The PDK used here is IHP SG13G2 with a modified .lib file: the timing, capacitance and power values were changed, while the .lef, .gds and wire RC files are unchanged. All results below are for the modified .lib, and differ from what the original PDK gives.

--- src/rtl/rf_write_scheduler_pkg.sv ---
// rtl/rf_write_scheduler_pkg.sv - shared widths, state encodings and commit entry type
package rf_write_scheduler_pkg;

    localparam int REG_ADDR_BUS   = 5;
    localparam int DATA_BUS       = 32;
    localparam int ROB_ADDR_WIDTH = 5;
    localparam int ROB_ADDR_BUS   = ROB_ADDR_WIDTH;
    localparam int NUM_REGS       = 1 << REG_ADDR_BUS;

    localparam logic [1:0] ST_NORMAL  = 2'd0;
    localparam logic [1:0] ST_FIXUP   = 2'd1;
    localparam logic [1:0] ST_DRAIN   = 2'd2;
    localparam logic [1:0] ST_RESTORE = 2'd3;

    typedef struct packed {
        logic [REG_ADDR_BUS-1:0] addr;
        logic [ROB_ADDR_BUS-1:0] tag;
        logic [DATA_BUS-1:0]     data;
    } commit_entry_t;

    function automatic logic [DATA_BUS-1:0] tag_to_data(input logic [ROB_ADDR_BUS-1:0] tag);
        return {{(DATA_BUS-ROB_ADDR_BUS){1'b0}}, tag};
    endfunction

endpackage

--- src/rtl/rf_write_scheduler_commit_fifo.sv ---
// rtl/rf_write_scheduler_commit_fifo.sv - synchronous FIFO buffering retired register writes
module rf_write_scheduler_commit_fifo #(
    parameter int DEPTH = 4,
    parameter int WIDTH = 8
) (
    input  logic                      clk_i,
    input  logic                      rst_i,
    input  logic                      push_i,
    input  logic [WIDTH-1:0]          push_data_i,
    input  logic                      pop_i,
    output logic                      full_o,
    output logic                      empty_o,
    output logic [$clog2(DEPTH):0]    count_o,
    output logic [WIDTH-1:0]          head_o
);

    localparam int AW = $clog2(DEPTH);

    logic [WIDTH-1:0] mem_q [DEPTH];
    logic [AW:0]      wr_ptr_q;
    logic [AW:0]      rd_ptr_q;
    logic             do_push;
    logic             do_pop;

    // Extra pointer MSB distinguishes full from empty when the low bits match.
    assign full_o  = (wr_ptr_q[AW] != rd_ptr_q[AW]) && (wr_ptr_q[AW-1:0] == rd_ptr_q[AW-1:0]);
    assign empty_o = (wr_ptr_q == rd_ptr_q);
    assign count_o = wr_ptr_q - rd_ptr_q;
    assign head_o  = mem_q[rd_ptr_q[AW-1:0]];

    assign do_pop  = pop_i && !empty_o;
    assign do_push = push_i && (!full_o || do_pop);

    always_ff @(posedge clk_i) begin
        if (rst_i) begin
            wr_ptr_q <= '0;
            rd_ptr_q <= '0;
        end else begin
            if (do_push) wr_ptr_q <= wr_ptr_q + {{AW{1'b0}}, 1'b1};
            if (do_pop)  rd_ptr_q <= rd_ptr_q + {{AW{1'b0}}, 1'b1};
        end
    end

    always_ff @(posedge clk_i) begin
        if (do_push) mem_q[wr_ptr_q[AW-1:0]] <= push_data_i;
    end

endmodule

--- src/rtl/rf_write_scheduler.sv ---
// rtl/rf_write_scheduler.sv - arbitrates the register file write channel between rename and commit
module rf_write_scheduler
    import rf_write_scheduler_pkg::*;
#(
    parameter int COMMIT_FIFO_DEPTH = 4
) (
    input  logic                     clk_i,
    input  logic                     rst_i,
    input  logic                     rename_valid_i,
    output logic                     rename_ready_o,
    input  logic [REG_ADDR_BUS-1:0]  rename_addr_i,
    input  logic [ROB_ADDR_BUS-1:0]  rename_tag_i,
    input  logic                     commit_valid_i,
    output logic                     commit_ready_o,
    input  logic [REG_ADDR_BUS-1:0]  commit_addr_i,
    input  logic [ROB_ADDR_BUS-1:0]  commit_tag_i,
    input  logic [DATA_BUS-1:0]      commit_data_i,
    input  logic                     flush_req_i,
    output logic                     flush_done_o,
    output logic                     rf_read_hold_o,
    output logic                     rf_write_en_o,
    output logic                     rf_write_restore_o,
    output logic                     rf_write_is_ref_o,
    output logic [REG_ADDR_BUS-1:0]  rf_write_addr_o,
    output logic [DATA_BUS-1:0]      rf_write_data_o
);

    localparam int CNT_W = $clog2(COMMIT_FIFO_DEPTH) + 1;

    logic [1:0]              state_q, state_d;
    logic [NUM_REGS-1:0]     shadow_valid_q;
    logic [ROB_ADDR_BUS-1:0] shadow_tag_q [NUM_REGS];

    commit_entry_t           push_entry;
    commit_entry_t           head;
    logic                    fifo_full;
    logic                    fifo_empty;
    logic [CNT_W-1:0]        fifo_count;
    logic                    fifo_push;
    logic                    fifo_pop;

    logic                    do_head;
    logic                    shadow_set;
    logic                    shadow_clr;
    logic                    shadow_clr_all;

    assign push_entry = '{addr: commit_addr_i, tag: commit_tag_i, data: commit_data_i};
    assign fifo_push  = commit_valid_i && commit_ready_o;

    rf_write_scheduler_commit_fifo #(
        .DEPTH (COMMIT_FIFO_DEPTH),
        .WIDTH ($bits(commit_entry_t))
    ) u_commit_fifo (
        .clk_i       (clk_i),
        .rst_i       (rst_i),
        .push_i      (fifo_push),
        .push_data_i (push_entry),
        .pop_i       (fifo_pop),
        .full_o      (fifo_full),
        .empty_o     (fifo_empty),
        .count_o     (fifo_count),
        .head_o      (head)
    );

    always_comb begin
        state_d            = state_q;
        rename_ready_o     = 1'b0;
        commit_ready_o     = 1'b0;
        flush_done_o       = 1'b0;
        rf_read_hold_o     = 1'b0;
        rf_write_en_o      = 1'b0;
        rf_write_restore_o = 1'b0;
        rf_write_is_ref_o  = 1'b0;
        rf_write_addr_o    = '0;
        rf_write_data_o    = '0;
        fifo_pop           = 1'b0;
        do_head            = 1'b0;
        shadow_set         = 1'b0;
        shadow_clr         = 1'b0;
        shadow_clr_all     = 1'b0;

        if (!rst_i) begin
            case (state_q)
                ST_NORMAL: begin
                    commit_ready_o = !fifo_full && !flush_req_i;
                    rename_ready_o = !fifo_full && !flush_req_i;
                    if (flush_req_i) begin
                        state_d = fifo_empty ? ST_RESTORE : ST_DRAIN;
                    end else if (fifo_full) begin
                        do_head = 1'b1;
                    end else if (rename_valid_i) begin
                        if (rename_addr_i != '0) begin
                            rf_write_en_o     = 1'b1;
                            rf_write_is_ref_o = 1'b1;
                            rf_write_addr_o   = rename_addr_i;
                            rf_write_data_o   = tag_to_data(rename_tag_i);
                            shadow_set        = 1'b1;
                        end
                    end else if (!fifo_empty) begin
                        do_head = 1'b1;
                    end

                    if (do_head) begin
                        if (head.addr == '0) begin
                            fifo_pop = 1'b1;
                        end else begin
                            rf_write_en_o   = 1'b1;
                            rf_write_addr_o = head.addr;
                            rf_write_data_o = head.data;
                            // A newer rename owns this register: write the value, then re-point it.
                            if (shadow_valid_q[head.addr] && shadow_tag_q[head.addr] != head.tag) begin
                                rf_read_hold_o = 1'b1;
                                rename_ready_o = 1'b0;
                                state_d        = ST_FIXUP;
                            end else begin
                                fifo_pop   = 1'b1;
                                shadow_clr = 1'b1;
                            end
                        end
                    end
                end
                ST_FIXUP: begin
                    rf_write_en_o     = 1'b1;
                    rf_write_is_ref_o = 1'b1;
                    rf_write_addr_o   = head.addr;
                    rf_write_data_o   = tag_to_data(shadow_tag_q[head.addr]);
                    fifo_pop          = 1'b1;
                    state_d           = ST_NORMAL;
                end
                ST_DRAIN: begin
                    fifo_pop = 1'b1;
                    if (head.addr != '0) begin
                        rf_write_en_o   = 1'b1;
                        rf_write_addr_o = head.addr;
                        rf_write_data_o = head.data;
                    end
                    if (fifo_count == CNT_W'(1)) state_d = ST_RESTORE;
                end
                default: begin
                    rf_write_restore_o = 1'b1;
                    flush_done_o       = 1'b1;
                    shadow_clr_all     = 1'b1;
                    state_d            = ST_NORMAL;
                end
            endcase
        end
    end

    always_ff @(posedge clk_i) begin
        if (rst_i) begin
            state_q        <= ST_NORMAL;
            shadow_valid_q <= '0;
        end else begin
            state_q <= state_d;
            if (shadow_clr_all) begin
                shadow_valid_q <= '0;
            end else begin
                if (shadow_set) shadow_valid_q[rename_addr_i] <= 1'b1;
                if (shadow_clr) shadow_valid_q[head.addr] <= 1'b0;
            end
        end
    end

    always_ff @(posedge clk_i) begin
        if (shadow_set) shadow_tag_q[rename_addr_i] <= rename_tag_i;
    end

endmodule

--- config.mk ---
export PLATFORM = ihp-sg13g2
export DESIGN_NAME = rf_write_scheduler
export DESIGN_NICKNAME = d
export VERILOG_FILES = /design/src/rtl/rf_write_scheduler_pkg.sv /design/src/rtl/rf_write_scheduler_commit_fifo.sv /design/src/rtl/rf_write_scheduler.sv
export SDC_FILE = /design/constraint.sdc
export NUM_CORES = 1
export LEC_CHECK = 0
export BUFFER_PORTS_ARGS = -buffer_cell sg13g2_buf_2
export CAP_MARGIN = 20
export CELL_PAD_IN_SITES_DETAIL_PLACEMENT = 0
export CELL_PAD_IN_SITES_GLOBAL_PLACEMENT = 1
export CORE_MARGIN = 24
export CORE_UTILIZATION = 56
export DETAILED_ROUTE_END_ITERATION = 10
export LIB_FILES = /design/modified/sg13g2_stdcell_typ_1p20V_25C.lib
export PLACE_DENSITY_LB_ADDON = 0.1
export SETUP_SLACK_MARGIN = 0.3
export SLEW_MARGIN = 20
export SYNTH_ARGS = -nofsm -noshare
export SYNTH_HDL_FRONTEND = slang
export SYNTH_HIERARCHICAL = 1
export SYNTH_SLANG_ARGS = --single-unit
--- constraint.sdc ---
create_clock -name clk_i -period 6.9 [get_ports clk_i]
set_clock_uncertainty 0.2 [all_clocks]
set_input_delay 1.38 -clock clk_i [delete_from_list [all_inputs] [get_ports clk_i]]
set_output_delay 1.38 -clock clk_i [all_outputs]
set_load 0.03 [all_outputs]
--- ihp-sg13g2_excerpts/config.mk ---
# Excerpt of ihp-sg13g2/config.mk
# A value set with ?= is a default, which the design's own settings replace.
export DONT_USE_CELLS += \
sg13g2_lgcp_1 \
sg13g2_sighold \
sg13g2_slgcp_1 \
sg13g2_dfrbp_2
export MIN_ROUTING_LAYER    ?= Metal2
export MAX_ROUTING_LAYER    ?= Metal5
--- ihp-sg13g2_excerpts/tech.lef ---
# Excerpt of ihp-sg13g2/lef/sg13g2_tech.lef
LAYER Metal2
  TYPE ROUTING ;
  DIRECTION VERTICAL ;
  PITCH 0.48 ;
  WIDTH 0.20 ;
END Metal2
LAYER Metal3
  TYPE ROUTING ;
  DIRECTION HORIZONTAL ;
  PITCH 0.42 ;
  WIDTH 0.20 ;
END Metal3
LAYER Metal4
  TYPE ROUTING ;
  DIRECTION VERTICAL ;
  PITCH 0.48 ;
  WIDTH 0.20 ;
END Metal4
LAYER Metal5
  TYPE ROUTING ;
  DIRECTION HORIZONTAL ;
  PITCH 0.42 ;
  WIDTH 0.20 ;
END Metal5
# Excerpt of ihp-sg13g2/lef/sg13g2_stdcell.lef
SITE CoreSite
  CLASS CORE ;
  SIZE 0.48 BY 3.78 ;
END CoreSite
--- ihp-sg13g2_excerpts/setRC.tcl ---
# Excerpt of ihp-sg13g2/setRC.tcl
# Resistance in kohm and capacitance in pF, per um of wire. Final timing uses extracted values instead.
set_layer_rc -layer Metal2 -resistance 2.53519E-03 -capacitance 1.69121E-04
set_layer_rc -layer Metal3 -resistance 1.54329E-03 -capacitance 1.82832E-04
set_layer_rc -layer Metal4 -resistance 6.31424E-04 -capacitance 1.66454E-04
set_layer_rc -layer Metal5 -resistance 6.84051E-04 -capacitance 8.57431E-05
set_wire_rc -signal -resistance 2.07259E-03 -capacitance 1.73072E-04
set_wire_rc -clock -resistance 2.48603E-03 -capacitance 1.44812E-04
--- ihp-sg13g2_excerpts/modified/cells.lib ---
/* modified .lib (not the original values) */
/* An excerpt, not the whole library; the values are the modified ones that the flow read. Cells:
   for some kinds of gate, the type with the most total area after synthesis of run 1. Some cells of
   the worst setup path after layout of run 1 are included. Delay tables are given for some arcs of
   that path, cut to the rows and columns near its slews and loads. Where several tables fit an
   arc's edges, the slowest sets its delay; tables that set no delay on this path are left out. The
   other tables are samples, cut to their first index points. Other cells, attributes and tables are
   omitted. */
/* /design/modified/sg13g2_stdcell_typ_1p20V_25C.lib (modified) */
library (sg13g2_stdcell_typ_1p20V_25C) {
  delay_model : table_lookup;
  capacitive_load_unit (1,pf);
  leakage_power_unit : "1pW";
  time_unit : "1ns";
  voltage_unit : "1V";
  nom_voltage : 1.2;
  power_lut_template (POWER_7x7ds1) {
    variable_1 : input_transition_time;
    variable_2 : total_output_net_capacitance;
  }
  lu_table_template (TIMING_DELAY_7x7ds1) {
    variable_1 : input_net_transition;
    variable_2 : total_output_net_capacitance;
  }
  power_lut_template (passive_POWER_7x1ds1) {
    variable_1 : input_transition_time;
  }
  cell (sg13g2_a21o_1) {
    area : 12.7008;
    pin (X) {
      direction : "output";
      function : "((A1*A2)+B1)";
      timing () {
        related_pin : "B1";
        timing_sense : positive_unate;
        timing_type : combinational;
        when : "(A1 * !A2)";
        cell_fall (TIMING_DELAY_7x7ds1) {
          index_1 ("0.0186, 0.0966, 0.174");
          index_2 ("0.001, 0.0234, 0.039");
          values ( \
            "0.0766192, 0.13154, 0.162096", \
            "0.104167, 0.159405, 0.190231", \
            "0.124234, 0.180763, 0.211753" \
          );
        }
      }
    }
    pin (A1) {
      direction : "input";
      capacitance : 0.00260888;
    }
    pin (A2) {
      direction : "input";
      capacitance : 0.00269505;
    }
    pin (B1) {
      direction : "input";
      capacitance : 0.00252636;
    }
  }
  cell (sg13g2_a21oi_2) {
    area : 14.5152;
    cell_leakage_power : 148.815;
    pin (Y) {
      direction : "output";
      function : "!((A1*A2)+B1)";
    }
    pin (A1) {
      direction : "input";
      capacitance : 0.00558052;
    }
    pin (A2) {
      direction : "input";
      capacitance : 0.00583707;
    }
    pin (B1) {
      direction : "input";
      capacitance : 0.00541451;
    }
  }
  cell (sg13g2_and2_1) {
    area : 9.072;
    cell_leakage_power : 177.517;
    pin (X) {
      direction : "output";
      function : "(A*B)";
      timing () {
        related_pin : "A";
        timing_sense : positive_unate;
        timing_type : combinational;
        cell_fall (TIMING_DELAY_7x7ds1) {
          index_1 ("0.0186, 0.0966");
          index_2 ("0.001, 0.0234, 0.039");
          values ( \
            "0.0642738, 0.12802, 0.167833", \
            "0.102529, 0.167864, 0.207838" \
          );
        }
      }
    }
    pin (A) {
      direction : "input";
      capacitance : 0.00236458;
    }
    pin (B) {
      direction : "input";
      capacitance : 0.00235859;
    }
  }
  cell (sg13g2_buf_2) {
    area : 9.072;
    pin (X) {
      direction : "output";
      function : "A";
      timing () {
        related_pin : "A";
        timing_sense : positive_unate;
        timing_type : combinational;
        cell_fall (TIMING_DELAY_7x7ds1) {
          index_1 ("0.0186, 0.0966, 0.174");
          index_2 ("0.001, 0.0468");
          values ( \
            "0.0586058, 0.117665", \
            "0.0934356, 0.153743", \
            "0.116335, 0.178471" \
          );
        }
      }
    }
    pin (A) {
      direction : "input";
      capacitance : 0.00261926;
    }
  }
  cell (sg13g2_buf_8) {
    area : 23.5872;
    cell_leakage_power : 651.129;
    pin (X) {
      direction : "output";
      function : "A";
      internal_power () {
        related_pin : "A";
        rise_power (POWER_7x7ds1) {
          index_1 ("0.0186, 0.0966, 0.174");
          index_2 ("0.001, 0.1872, 0.312");
          values ( \
            "0.042811, 0.0477072, 0.0479549", \
            "0.0419676, 0.0453557, 0.0465271", \
            "0.0424946, 0.0446465, 0.044914" \
          );
        }
      }
    }
    pin (A) {
      direction : "input";
      capacitance : 0.00856578;
    }
  }
  cell (sg13g2_dfrbpq_1) {
    area : 48.9888;
    cell_leakage_power : 316.52;
    pin (Q) {
      direction : "output";
      function : "IQ";
      timing () {
        related_pin : "CLK";
        timing_sense : non_unate;
        timing_type : rising_edge;
        cell_rise (TIMING_DELAY_7x7ds1) {
          index_1 ("0.0186, 0.0966");
          index_2 ("0.0648, 0.108, 0.18");
          values ( \
            "0.377151, 0.511038, 0.734116", \
            "0.419604, 0.553579, 0.7768" \
          );
        }
      }
    }
    pin (CLK) {
      direction : "input";
      capacitance : 0.00246502;
      internal_power () {
        rise_power (passive_POWER_7x1ds1) {
          index_1 ("0.0186, 0.0966");
          values ( \
            "0.010384, 0.0100209" \
          );
        }
      }
    }
    pin (D) {
      direction : "input";
      capacitance : 0.00126346;
    }
    pin (RESET_B) {
      direction : "input";
      capacitance : 0.00452713;
    }
    ff (IQ,IQN) {
      clear : "RESET_B'";
      clocked_on : "CLK";
      next_state : "D";
    }
  }
  cell (sg13g2_inv_1) {
    area : 5.4432;
    cell_leakage_power : 57.3329;
    pin (Y) {
      direction : "output";
      function : "!(A)";
      timing () {
        related_pin : "A";
        timing_sense : negative_unate;
        timing_type : combinational;
        cell_rise (TIMING_DELAY_7x7ds1) {
          index_1 ("0.0186, 0.0966");
          index_2 ("0.001, 0.0234, 0.039");
          values ( \
            "0.01748, 0.0721624, 0.108916", \
            "0.0338584, 0.108272, 0.146491" \
          );
        }
      }
    }
    pin (A) {
      direction : "input";
      capacitance : 0.00341227;
    }
  }
  cell (sg13g2_mux2_1) {
    area : 18.144;
    cell_leakage_power : 167.511;
    pin (X) {
      direction : "output";
      function : "(!S*A0)+(S*A1)";
      internal_power () {
        related_pin : "S";
        rise_power (POWER_7x7ds1) {
          index_1 ("0.0186, 0.0966, 0.174");
          index_2 ("0.001, 0.0234, 0.039");
          values ( \
            "0.00907677, 0.00945737, 0.00948487", \
            "0.00898543, 0.00934673, 0.00940513", \
            "0.00895423, 0.00924473, 0.00930633" \
          );
        }
      }
    }
    pin (A0) {
      direction : "input";
      capacitance : 0.00330885;
    }
    pin (A1) {
      direction : "input";
      capacitance : 0.00343269;
    }
    pin (S) {
      direction : "input";
      capacitance : 0.00600987;
    }
  }
  cell (sg13g2_mux4_1) {
    area : 38.1024;
    pin (X) {
      direction : "output";
      function : "(A0*(!S0*!S1))+(A1*(S0*!S1))+(A2*(!S0*S1))+(A3*(S0*S1))";
      timing () {
        related_pin : "S1";
        timing_sense : negative_unate;
        timing_type : combinational;
        when : "(A1 * !A3 * S0)";
        cell_fall (TIMING_DELAY_7x7ds1) {
          index_1 ("0.174, 0.3294");
          index_2 ("0.001, 0.0234");
          values ( \
            "0.145682, 0.215237", \
            "0.172175, 0.241787" \
          );
        }
      }
    }
    pin (A0) {
      direction : "input";
      capacitance : 0.00331106;
    }
    pin (A1) {
      direction : "input";
      capacitance : 0.00328409;
    }
    pin (A2) {
      direction : "input";
      capacitance : 0.00330945;
    }
    pin (A3) {
      direction : "input";
      capacitance : 0.00338294;
    }
    pin (S0) {
      direction : "input";
      capacitance : 0.00981605;
    }
    pin (S1) {
      direction : "input";
      capacitance : 0.00597148;
    }
  }
  cell (sg13g2_nand2_1) {
    area : 7.2576;
    cell_leakage_power : 71.4961;
    pin (Y) {
      direction : "output";
      function : "!(A*B)";
      timing () {
        related_pin : "A";
        timing_sense : negative_unate;
        timing_type : combinational;
        cell_rise (TIMING_DELAY_7x7ds1) {
          index_1 ("0.0186, 0.0966");
          index_2 ("0.001, 0.0234");
          values ( \
            "0.0206734, 0.0790429", \
            "0.0397721, 0.117857" \
          );
        }
      }
    }
    pin (A) {
      direction : "input";
      capacitance : 0.00259734;
    }
    pin (B) {
      direction : "input";
      capacitance : 0.00268031;
    }
  }
  cell (sg13g2_nor2b_1) {
    area : 9.072;
    pin (Y) {
      direction : "output";
      function : "!(A+!B_N)";
      timing () {
        related_pin : "B_N";
        timing_sense : positive_unate;
        timing_type : combinational;
        cell_fall (TIMING_DELAY_7x7ds1) {
          index_1 ("0.0186, 0.0966");
          index_2 ("0.001, 0.0234");
          values ( \
            "0.0559823, 0.107273", \
            "0.0877076, 0.14012" \
          );
        }
      }
    }
    pin (A) {
      direction : "input";
      capacitance : 0.00356665;
    }
    pin (B_N) {
      direction : "input";
      capacitance : 0.00276443;
    }
  }
  cell (sg13g2_nor3_1) {
    area : 9.072;
    cell_leakage_power : 104.593;
    pin (Y) {
      direction : "output";
      function : "!(A+B+C)";
    }
    pin (A) {
      direction : "input";
      capacitance : 0.0036734;
    }
    pin (B) {
      direction : "input";
      capacitance : 0.00368716;
    }
    pin (C) {
      direction : "input";
      capacitance : 0.00353649;
    }
  }
  cell (sg13g2_o21ai_1) {
    area : 9.072;
    cell_leakage_power : 160.833;
    pin (Y) {
      direction : "output";
      function : "!((A1+A2)*B1)";
      timing () {
        related_pin : "A1";
        timing_sense : negative_unate;
        timing_type : combinational;
        cell_rise (TIMING_DELAY_7x7ds1) {
          index_1 ("0.0186, 0.0966");
          index_2 ("0.001, 0.0234");
          values ( \
            "0.0648363, 0.216918", \
            "0.0924879, 0.248351" \
          );
        }
      }
    }
    pin (A1) {
      direction : "input";
      capacitance : 0.0028321;
    }
    pin (A2) {
      direction : "input";
      capacitance : 0.0028061;
    }
    pin (B1) {
      direction : "input";
      capacitance : 0.00269609;
    }
  }
  cell (sg13g2_or2_1) {
    area : 9.072;
    cell_leakage_power : 128.682;
    pin (X) {
      direction : "output";
      function : "(A+B)";
    }
    pin (A) {
      direction : "input";
      capacitance : 0.00241938;
    }
    pin (B) {
      direction : "input";
      capacitance : 0.00225118;
    }
  }
  cell (sg13g2_or4_1) {
    area : 14.5152;
    pin (X) {
      direction : "output";
      function : "(A+B+C+D)";
      timing () {
        related_pin : "D";
        timing_sense : positive_unate;
        timing_type : combinational;
        cell_fall (TIMING_DELAY_7x7ds1) {
          index_1 ("0.0186, 0.0966");
          index_2 ("0.001, 0.0234");
          values ( \
            "0.104131, 0.168305", \
            "0.123266, 0.187702" \
          );
        }
      }
    }
    pin (A) {
      direction : "input";
      capacitance : 0.00253609;
    }
    pin (B) {
      direction : "input";
      capacitance : 0.00244721;
    }
    pin (C) {
      direction : "input";
      capacitance : 0.0024151;
    }
    pin (D) {
      direction : "input";
      capacitance : 0.00233464;
    }
  }
  cell (sg13g2_tiehi) {
    area : 7.2576;
    cell_leakage_power : 69.0987;
    pin (L_HI) {
      direction : "output";
      function : "1";
    }
  }
  cell (sg13g2_xor2_1) {
    area : 14.5152;
    cell_leakage_power : 245.807;
    pin (X) {
      direction : "output";
      function : "(A^B)";
      timing () {
        related_pin : "B";
        timing_sense : positive_unate;
        timing_type : combinational;
        when : "!A";
        cell_fall (TIMING_DELAY_7x7ds1) {
          index_1 ("0.0186, 0.0966, 0.174");
          index_2 ("0.001, 0.0234, 0.039");
          values ( \
            "0.0785356, 0.13762, 0.171755", \
            "0.108813, 0.169298, 0.203725", \
            "0.12943, 0.191437, 0.226277" \
          );
        }
      }
    }
    pin (A) {
      direction : "input";
      capacitance : 0.00574527;
    }
    pin (B) {
      direction : "input";
      capacitance : 0.00513561;
    }
  }
}
# results with the modified .lib
# After elaboration in Yosys (flattened, before gate mapping)
# Memory sizes are Yosys's and may differ from the RTL's. A register that Yosys moved wholly into a read port is not among the register bits.
# Cells that the tools add are included.
# word_totals
register_bits	40
latchBits	0
ram_bits	328
romBits	0
inputBits	57
out_inout_bits	44
word_cells	126
n_memories	2
# op_classes
add_sub_neg	3
multipliers	0
div	0
magnitude_cmp	4
eq_ne	8
n_shift	0
muxes	83
bitwise	3
reduce_logical	19
# mem_list
memory	depth	word_bits	rd	rd_clocked_by_memory_dff	write_ports	line	text
u_commit_fifo.mem_q	4	42	1	1	1	rf_write_scheduler_commit_fifo.sv:19	logic [WIDTH-1:0] mem_q [DEPTH];
shadow_tag_q	32	5	1	0	1	rf_write_scheduler.sv:32	logic [ROB_ADDR_BUS-1:0] shadow_tag_q [NUM_REGS];
# op_table
op	count
$mux W32	8
$pmux W32 S3	1
$mux W5	12
$mux W1	47
$and A32 B32 Y32	1
$not A32 Y32	1
$or A32 B32 Y32	1
$pmux W5 S3	1
$mux W2	7
$lt A5 B6 Y1 const B	2
$demux W1 S5	2
$ge A5 B1 Y1 const B	2
$reduce_bool A5 Y1	2
$logic_and A1 B1 Y1	8
$add A3 B1 Y3 const B	2
$bmux W1 S5	1
$logic_not A5 Y1	1
$ne A5 B5 Y1	1
$pmux W1 S2	2
$pmux W2 S2	1
$reduce_or A2 Y1	2
$eq A3 B1 Y1 const B	1
$eq A3 B3 Y1	1
$logic_not A1 Y1	3
10 further kinds	10

# Depth between registers and ports, before layout
# Gate-level depths: netlist of run 1.
# depth
ltp_word	15
mapped_depth	22
depth_no_buf	13

# Modules after synthesis
# Netlist of run 1, hierarchy kept.
# by_module_without_submodules
module	instances	cells_each	area_each_um2	seq_area_each_um2
rf_write_scheduler	1	891	18598.7	9209.9
rf_write_scheduler_commit_fifo	1	464	14518.8	8622.0

# Worst setup path after synthesis of run 1
# OpenSTA, ideal clock, no wires.
# synth_path
kind	input -> output
start	input port rst_i
end	output port rf_write_en_o
arrival_time_ns	2.486
required_ns	5.320
slack_ns	2.834
cell_stages	8
path_buffers	3
cell_sequence	buf_2 > nor4_2 > and2_1 > buf_8 > and2_1 > buf_1 > or2_1 > or2_1
# synth_between
elab_chain_cells	1
# synth_lines
item	line	text
start, declared	rf_write_scheduler.sv:8	input logic rst_i,
$mux W1	rf_write_scheduler.sv:82	if (!rst_i) begin
end, declared	rf_write_scheduler.sv:21	output logic rf_write_en_o,
# Every way passes these cells.

# Cells and area after synthesis of run 1, for the excerpt's cell types
# synth_cell_usage
cell_type	count	area_um2
dfrbpq_1	364	17831.9
mux2_1	372	6749.6
mux4_1	62	2362.3
buf_8	25	589.7
a21oi_2	30	435.5
o21ai_1	40	362.9
and2_1	39	353.8
nor3_1	29	263.1
nand2_1	36	261.3
buf_2	28	254.0
or2_1	16	145.2
inv_1	26	141.5
xor2_1	8	116.1
nor2b_1	11	99.8
a21o_1	7	88.9
or4_1	2	29.0
tiehi	2	14.5
other types (22)	258	3018.4
total	1355	33117.5

# Worst setup path after layout of run 1, arc by arc
# Extracted parasitics: loads include the wires, and delays are computed at the effective capacitance, not at the whole load.
# layout_path_start
kind	register -> output
launch_clock_arrival_ns	0.3029
# layout_path_arcs
cell_type	arc	edge_in_out	input_wire_delay_ns	input_slew_ns	load_cap_pF	cell_delay_ns	out_arrival_ns
dfrbpq_1	CLK to Q	rise to rise	0.0000	0.0235	0.0836	0.4366	0.7394
buf_1	A to X	rise to rise	0.0005	0.3815	0.0931	0.3864	1.1264
mux4_1	S0 to X	rise to rise	0.0005	0.3664	0.0336	0.3162	1.4431
buf_1	A to X	rise to rise	0.0007	0.1360	0.0910	0.3330	1.7769
buf_1	A to X	rise to rise	0.0016	0.3580	0.0342	0.2271	2.0056
buf_1	A to X	rise to rise	0.0007	0.1404	0.0188	0.1416	2.1478
buf_1	A to X	rise to rise	0.0002	0.0819	0.0545	0.2200	2.3680
mux4_1	S1 to X	rise to fall	0.0010	0.2174	0.0082	0.1755	2.5446
nor2b_1	B_N to Y	fall to fall	0.0001	0.0505	0.0054	0.0791	2.6238
a21o_1	B1 to X	fall to fall	0.0000	0.0375	0.0028	0.0877	2.7116
or4_1	D to X	fall to fall	0.0000	0.0232	0.0215	0.1637	2.8752
xor2_1	B to X	fall to fall	0.0006	0.0786	0.0102	0.1265	3.0024
nor4_2	B to Y	fall to rise	0.0001	0.0812	0.0100	0.1719	3.1744
a21oi_1	A2 to Y	rise to fall	0.0001	0.1402	0.0144	0.1267	3.3013
and2_1	A to X	fall to fall	0.0001	0.0931	0.0040	0.1096	3.4110
buf_2	A to X	fall to fall	0.0000	0.0301	0.0440	0.1179	3.5289
# layout_capture
arrival_time_ns	3.5308
required_ns	5.3200
slack_ns	1.7892

# results with the modified .lib
==> run metrics, run 1 <==
outcome=finished clean; Multi-input gate area=13,100 um^2; Buf/Inv on CP=6; Reg2Reg Setup Slack=2060 ps; initial drt markers=579; Skew-Pair Late Insertion Delay=slightly above 300 ps; Starting Density=57.3%; H-tree levels=3; FILL cells=2,648; Seq/Total Area, Yosys=53.8%; Die Span Y=291 um; CTS root buffer=buf_8; IO buf count=100; Switch Pwr=1.01 mW; clock group share of total power=~33%; fin crit share=roughly three quarters; vias in the first global route=between 10,000 and 15,000; CTS tree=done; iteration count of the initial detailed-routing pass=4; Ant. Diodes=0; Worst path max stage delay=roughly 440 ps; worst slew pin tran=496 ps; Netlist cell types=39; WS Path Type=reg2out; crit path capture type=primary output; HPWL after DPL=47,500 um; fmax=196 MHz; nets=about 1,900; total negative slack=0 ps; CP Cell Sequence=buf_1 > mux4_1 > buf_1 > buf_1 > buf_1 > buf_1 > mux4_1 > nor2b_1 > a21o_1 > or4_1 > xor2_1 > nor4_2 > a21oi_1 > and2_1 > buf_2; Max VDD drop=4890 uV; pin count of the biggest net entering global routing=9; Metal2 Resource Use GR=23.7%; Cell Area, Synth=33,100 um^2; RSZ-0062 raised after global routing=no; antenna-violating nets left=0; Vias=11,300; # DRC=0; # Taps=0; Hold/Removal Path Class=reg2reg; Reg2Reg Depth=20; WL final=61,200 um; routing usage on Metal3=14.5%; layout cell share with drive strength beyond 1=11.7%; GRT Total Usage=approximately a tenth; clk slew on worst S/H paths=20 ps; clock sinks=364; CP startpoint kind=flip-flop; cell mode on critical path=buf_1; synth warn=5; register share of total power=53.6%; Register Area=17,800 um^2; CTS buffer count=55; die extent in x=291 um; grt peak-use layer=Metal2; Gate power share=13.1%; switching share of power=18.1%; hold-fix buffers at CTS=0; cell count along the critical path=15; CP delay by family, top=buffers and inverters; Core Region=57,800 um^2; Max-Cap Viols=0; initial antenna violation count=0; critical path's slowest cell=dfrbpq_1; wire per inst=~33 um; die area=84,800 um^2; LEAKAGE=1580 nW; Final Hold Vio Count=0; Syn-to-layout area delta=14.3%; first-pass GRT wire length=91,500 um; row count=63; post-CTS setup buffer count=0; Hold Crit Depth=1; WHS=~130 ps; Rel. slew slack=between 80 and 90%; Metal4 GRT Util=less than 1%; top_reg_cell synth=dfrbpq_1; Max clock buf depth=3; max-fanout violation count=0; # resized after CTS=0; WP data arrival=3530 ps; FF+latch count, synth=364; Slew Limit Fails=0; PD cells=around 150 nW/um^2; Syn Area/Cell=24.4 um^2; P_int=4.60 mW; Worst Path Max Fanout=8; Syn Inst Count=1,355; CP required=5320 ps; vias per cell=6.08; io pins=101; routability cong.=0.494; min Tclk post-route=5110 ps; total gr overflow=0; Finish-stage setup viols=0
worst reg2reg max path, stage delays in order (launching register included):
cell      delay [ps]
dfrbpq_1         440
buf_1            390
mux4_1           320
buf_1            330
buf_1            230
buf_1            140
buf_1            220
mux4_1           180
nor2b_1           80
a21o_1            90
or4_1            160
xor2_1           130
nor4_2           170
a21oi_1          130
a21oi_1          140
or4_1            160
and3_1           170
buf_1            240
buf_1            290
buf_1            310
mux2_1           200
layout make-up:
cell class / count / share of cell area, %
Tie cell: 364 / 6.98
Sequential cell: 364 / 47.1
Timing Repair Buffer: 211 / 4.52
Inverter: 26 / 0.374
Multi-Input combinational cell: 834 / 34.6
Clock buffer: 58 / 6.37
cell families after synthesis:
group / count (synthesis) / share of synthesized area, %
other: 2 / 0.0438
muxes: 434 / 27.5
AOI/OAI and AO/OA: 142 / 4.70
xor gates and xnor gates: 11 / 0.482
and+or+nand+nor: 247 / 6.91
buffers and inverters: 155 / 6.50
DFF: 364 / 53.8
power groups by stage:
stage	clock network (mW)	logic [mW]	registers [mW]
after floorplan	0	0.613	3.00
after global placement	0	0.721	3.03
after detailed placement	0	0.725	3.03
after CTS	1.88	0.729	3.01
after global routing	1.96	0.785	3.02
final	1.87	0.733	3.01
metal layers:
metal   part of all wire (%)  wire (um)  vias up
Metal1                     -          -     5854
Metal2                    55      33700     5230
Metal3                    43      26100      200
Metal4                   2.2       1360        4
Metal5                 0.039         24        -
synth_stat cells (7+ instances only):
cell / count / share of area (%)
nand2_1: 36 / 0.79
buf_8: 25 / 1.8
nand3_1: 23 / 0.63
mux2_1: 372 / 20
a21oi_2: 30 / 1.3
nor2b_1: 11 / 0.30
nor3_1: 29 / 0.79
o21ai_1: 40 / 1.1
inv_1: 26 / 0.43
buf_1: 42 / 0.92
or2_1: 16 / 0.44
a21oi_1: 37 / 1.0
buf_2: 28 / 0.77
mux4_1: 62 / 7.1
dfrbpq_1: 364 / 54
a221oi_1: 7 / 0.31
nand2b_1: 13 / 0.36
nor2_1: 29 / 0.64
buf_16: 12 / 1.6
nor2_2: 20 / 0.66
buf_4: 22 / 0.96
a21o_1: 7 / 0.27
xor2_1: 8 / 0.35
and2_1: 39 / 1.1
a22oi_1: 20 / 0.66
registers in the layout (all words and copies together), names as in the netlist, named ones only:
name                    cells
shadow_tag_q              155
shadow_valid_q             31
state_q                     2
u_commit_fifo/mem_q       168
u_commit_fifo/rd_ptr_q      3
u_commit_fifo/wr_ptr_q      3
path summary, 6_finish.rpt:
kind,from,to
hold reg to reg,shadow_tag_q[29][0]$_DFFE_PP_,shadow_tag_q[29][0]$_DFFE_PP_
setup reg to reg,flip-flop,u_commit_fifo/mem_q[3][31]$_DFFE_PP_
setup / recovery,flip-flop,rf_read_hold_o
hold / removal,shadow_tag_q[29][0]$_DFFE_PP_,shadow_tag_q[29][0]$_DFFE_PP_
layout by cell type, fill, tap and decap left out, drive strengths merged:
master  count
nand3      23
or4         2
a21oi      67
xor2        8
nor4        3
tiehi     364
buf       269
nand2      38
inv        26
and3        5
nand4       4
nor2       49
dfrbpq    364
and2       39
xnor2       3
nand2b     13
mux2      372
and4        1
nor3       31
or3         3
or2        16
a221oi      7
a22oi      20
mux4       62
nor2b      14
o21ai      40
a21o        8
nand3b      6
stage by stage:
step	util [%]	power (mW)	setup WS [ps]	std cells	cell area, um^2
3_3_place_gp	61.3	3.75	2110	1799	35400
6_report	65.5	5.61	1790	1857	37900
5_1_grt	65.5	5.76	1580	1857	37900
2_1_floorplan	-	3.61	2830	1717	35700
4_1_cts	65.5	5.62	1780	1857	37900
3_5_place_dp	61.3	3.75	2060	1799	35400
Power figures use the tool's default switching activity.
==> inputs of run 2 (changes only) <==
CORE_UTILIZATION = 47   (was 56)
clock period = 4.7 ns   (was 6.9 ns; I/O delays follow)
# results with the modified .lib
==> run metrics, run 2 (synthesis gave the netlist of run 1 again) <==
outcome=finished clean; Max VDD drop=around 5600 uV; total negative slack=0 ps; min Tclk post-route=around 4000 ps; # Taps=0; LEAKAGE=approximately 2400 nW; total gr overflow=0; Ant. Diodes=0; Skew-Pair Late Insertion Delay=330 ps; die area=98,300 um^2; CTS buffer count=55; fin crit share=roughly 88%; die extent in x=313 um; RSZ-0062 raised after global routing=no; row count=69; CTS tree=done; DR WL Metal3=27,100 um; WHS=between 100 and 150 ps; Multi-input gate area=around 13,000 um^2; clk slew on worst S/H paths=about 20 ps; routability cong.=0.494; vias in the first global route=12,200; WP data arrival=2970 ps; crit path capture type=primary output; Core Region=69,200 um^2; Die Span Y=313 um; Slew Limit Fails=0; leading cell type in the layout, fill and taps excluded=mux2_1; Starting Density=47.8%; finished layout cell area=roughly 38,000 um^2; Rel. slew slack=77.3%; worst slew pin tran=about 570 ps; placed inst area=35,600 um^2; wire per inst=34.2 um; sum of routed wire segments on Metal2=approximately 35,000 um; CP startpoint kind=flip-flop; vias per cell=between 5 and 6; Finish-stage setup viols=0; first-pass GRT wire length=93,700 um; CP required=3560 ps; IO buf count=100; hold-fix buffers at CTS=0; nets=1,922; HPWL after DPL=49,100 um; antenna-violating nets left=0; post-CTS setup buffer count=0; initial drt markers=608; max-fanout violation count=0; number of flip-flops under the largest register name=168; Worst Path Max Fanout=8; Final Hold Vio Count=0; PD cells=217 nW/um^2; Syn-to-layout area delta=14.7%; Max clock buf depth=3; # resized after CTS=0; WS Path Type=reg2out; fmax=243 MHz; Vias=11,200; iteration count of the initial detailed-routing pass=7; CTS root buffer=buf_8; WL final=63,800 um; pin count of the biggest net entering global routing=9; # DRC=0; initial antenna violation count=0; io pins=roughly 100; Max-Cap Viols=0; GRT Total Usage=8.46%; FILL cells=3,610; layout cell share with drive strength beyond 1=12.8%; H-tree levels=3; most frequent cells in the layout=mux2_1, dfrbpq_1, tiehi; Hold/Removal Path Class=reg2reg; clock sinks=about 360; Metal4 Wirelength=1760 um; Register Area=17,800 um^2
[run 2: cell count changes in the layout (fill, tap and decap cells not counted)]
cell,change
buf_8,+1
buf_2,+17
buf_1,-11
buf_4,+2
[run 2: worst paths after layout]
check / start / endpoint / slack (ps) / depth (start not counted)
setup / recovery: flip-flop / rename_ready_o / 590 / 12
hold / removal: shadow_tag_q[23][2]$_DFFE_PP_ / shadow_tag_q[23][2]$_DFFE_PP_ / 130 / 1
setup reg to reg: flip-flop / u_commit_fifo/mem_q[3][13]$_DFFE_PP_ / 900 / 16
hold reg to reg: shadow_tag_q[23][2]$_DFFE_PP_ / shadow_tag_q[23][2]$_DFFE_PP_ / 130 / 1
[run 2: final cells by class]
cell class,count,area share (%)
clock buffer,58,6.35
inverter,26,0.373
multi-input combinational,834,34.5
sequential,364,46.9
tie,364,6.95
timing repair buffer,220,4.84
[run 2: metrics by stage]
step	power (mW)	worst slack (ps)	util, %	cells
CTS	8.29	533	54.9	1866
finish	8.25	586	54.9	1866
global placement	5.52	762	51.4	1808
global route	8.50	323	54.9	1866
detailed placement	5.53	826	51.4	1808
floorplan	5.30	1410	-	1717
[run 2: critical path, stage by stage (launching register included)]
cell      delay (ps)
dfrbpq_1         430
mux4_1           320
buf_1            230
buf_1            240
mux2_1           190
a221oi_1         260
a22oi_1          100
a21o_1           140
xor2_1           120
nor4_2           160
a21oi_1          110
a21oi_1          180
buf_2            160
[run 2: layer usage]
layer   up-vias  track usage, %  part of all wire [%]
Metal1     5854               -                     -
Metal2     5128            21.4                    55
Metal3      170            13.1                    42
Metal4        0           0.199                   2.8
Metal5        -               0                     0
[run 2: power breakdown]
group / internal [mW] / switching, mW
clock network: 1.89 / 0.861
logic: 0.556 / 0.529
registers: 4.30 / 0.108
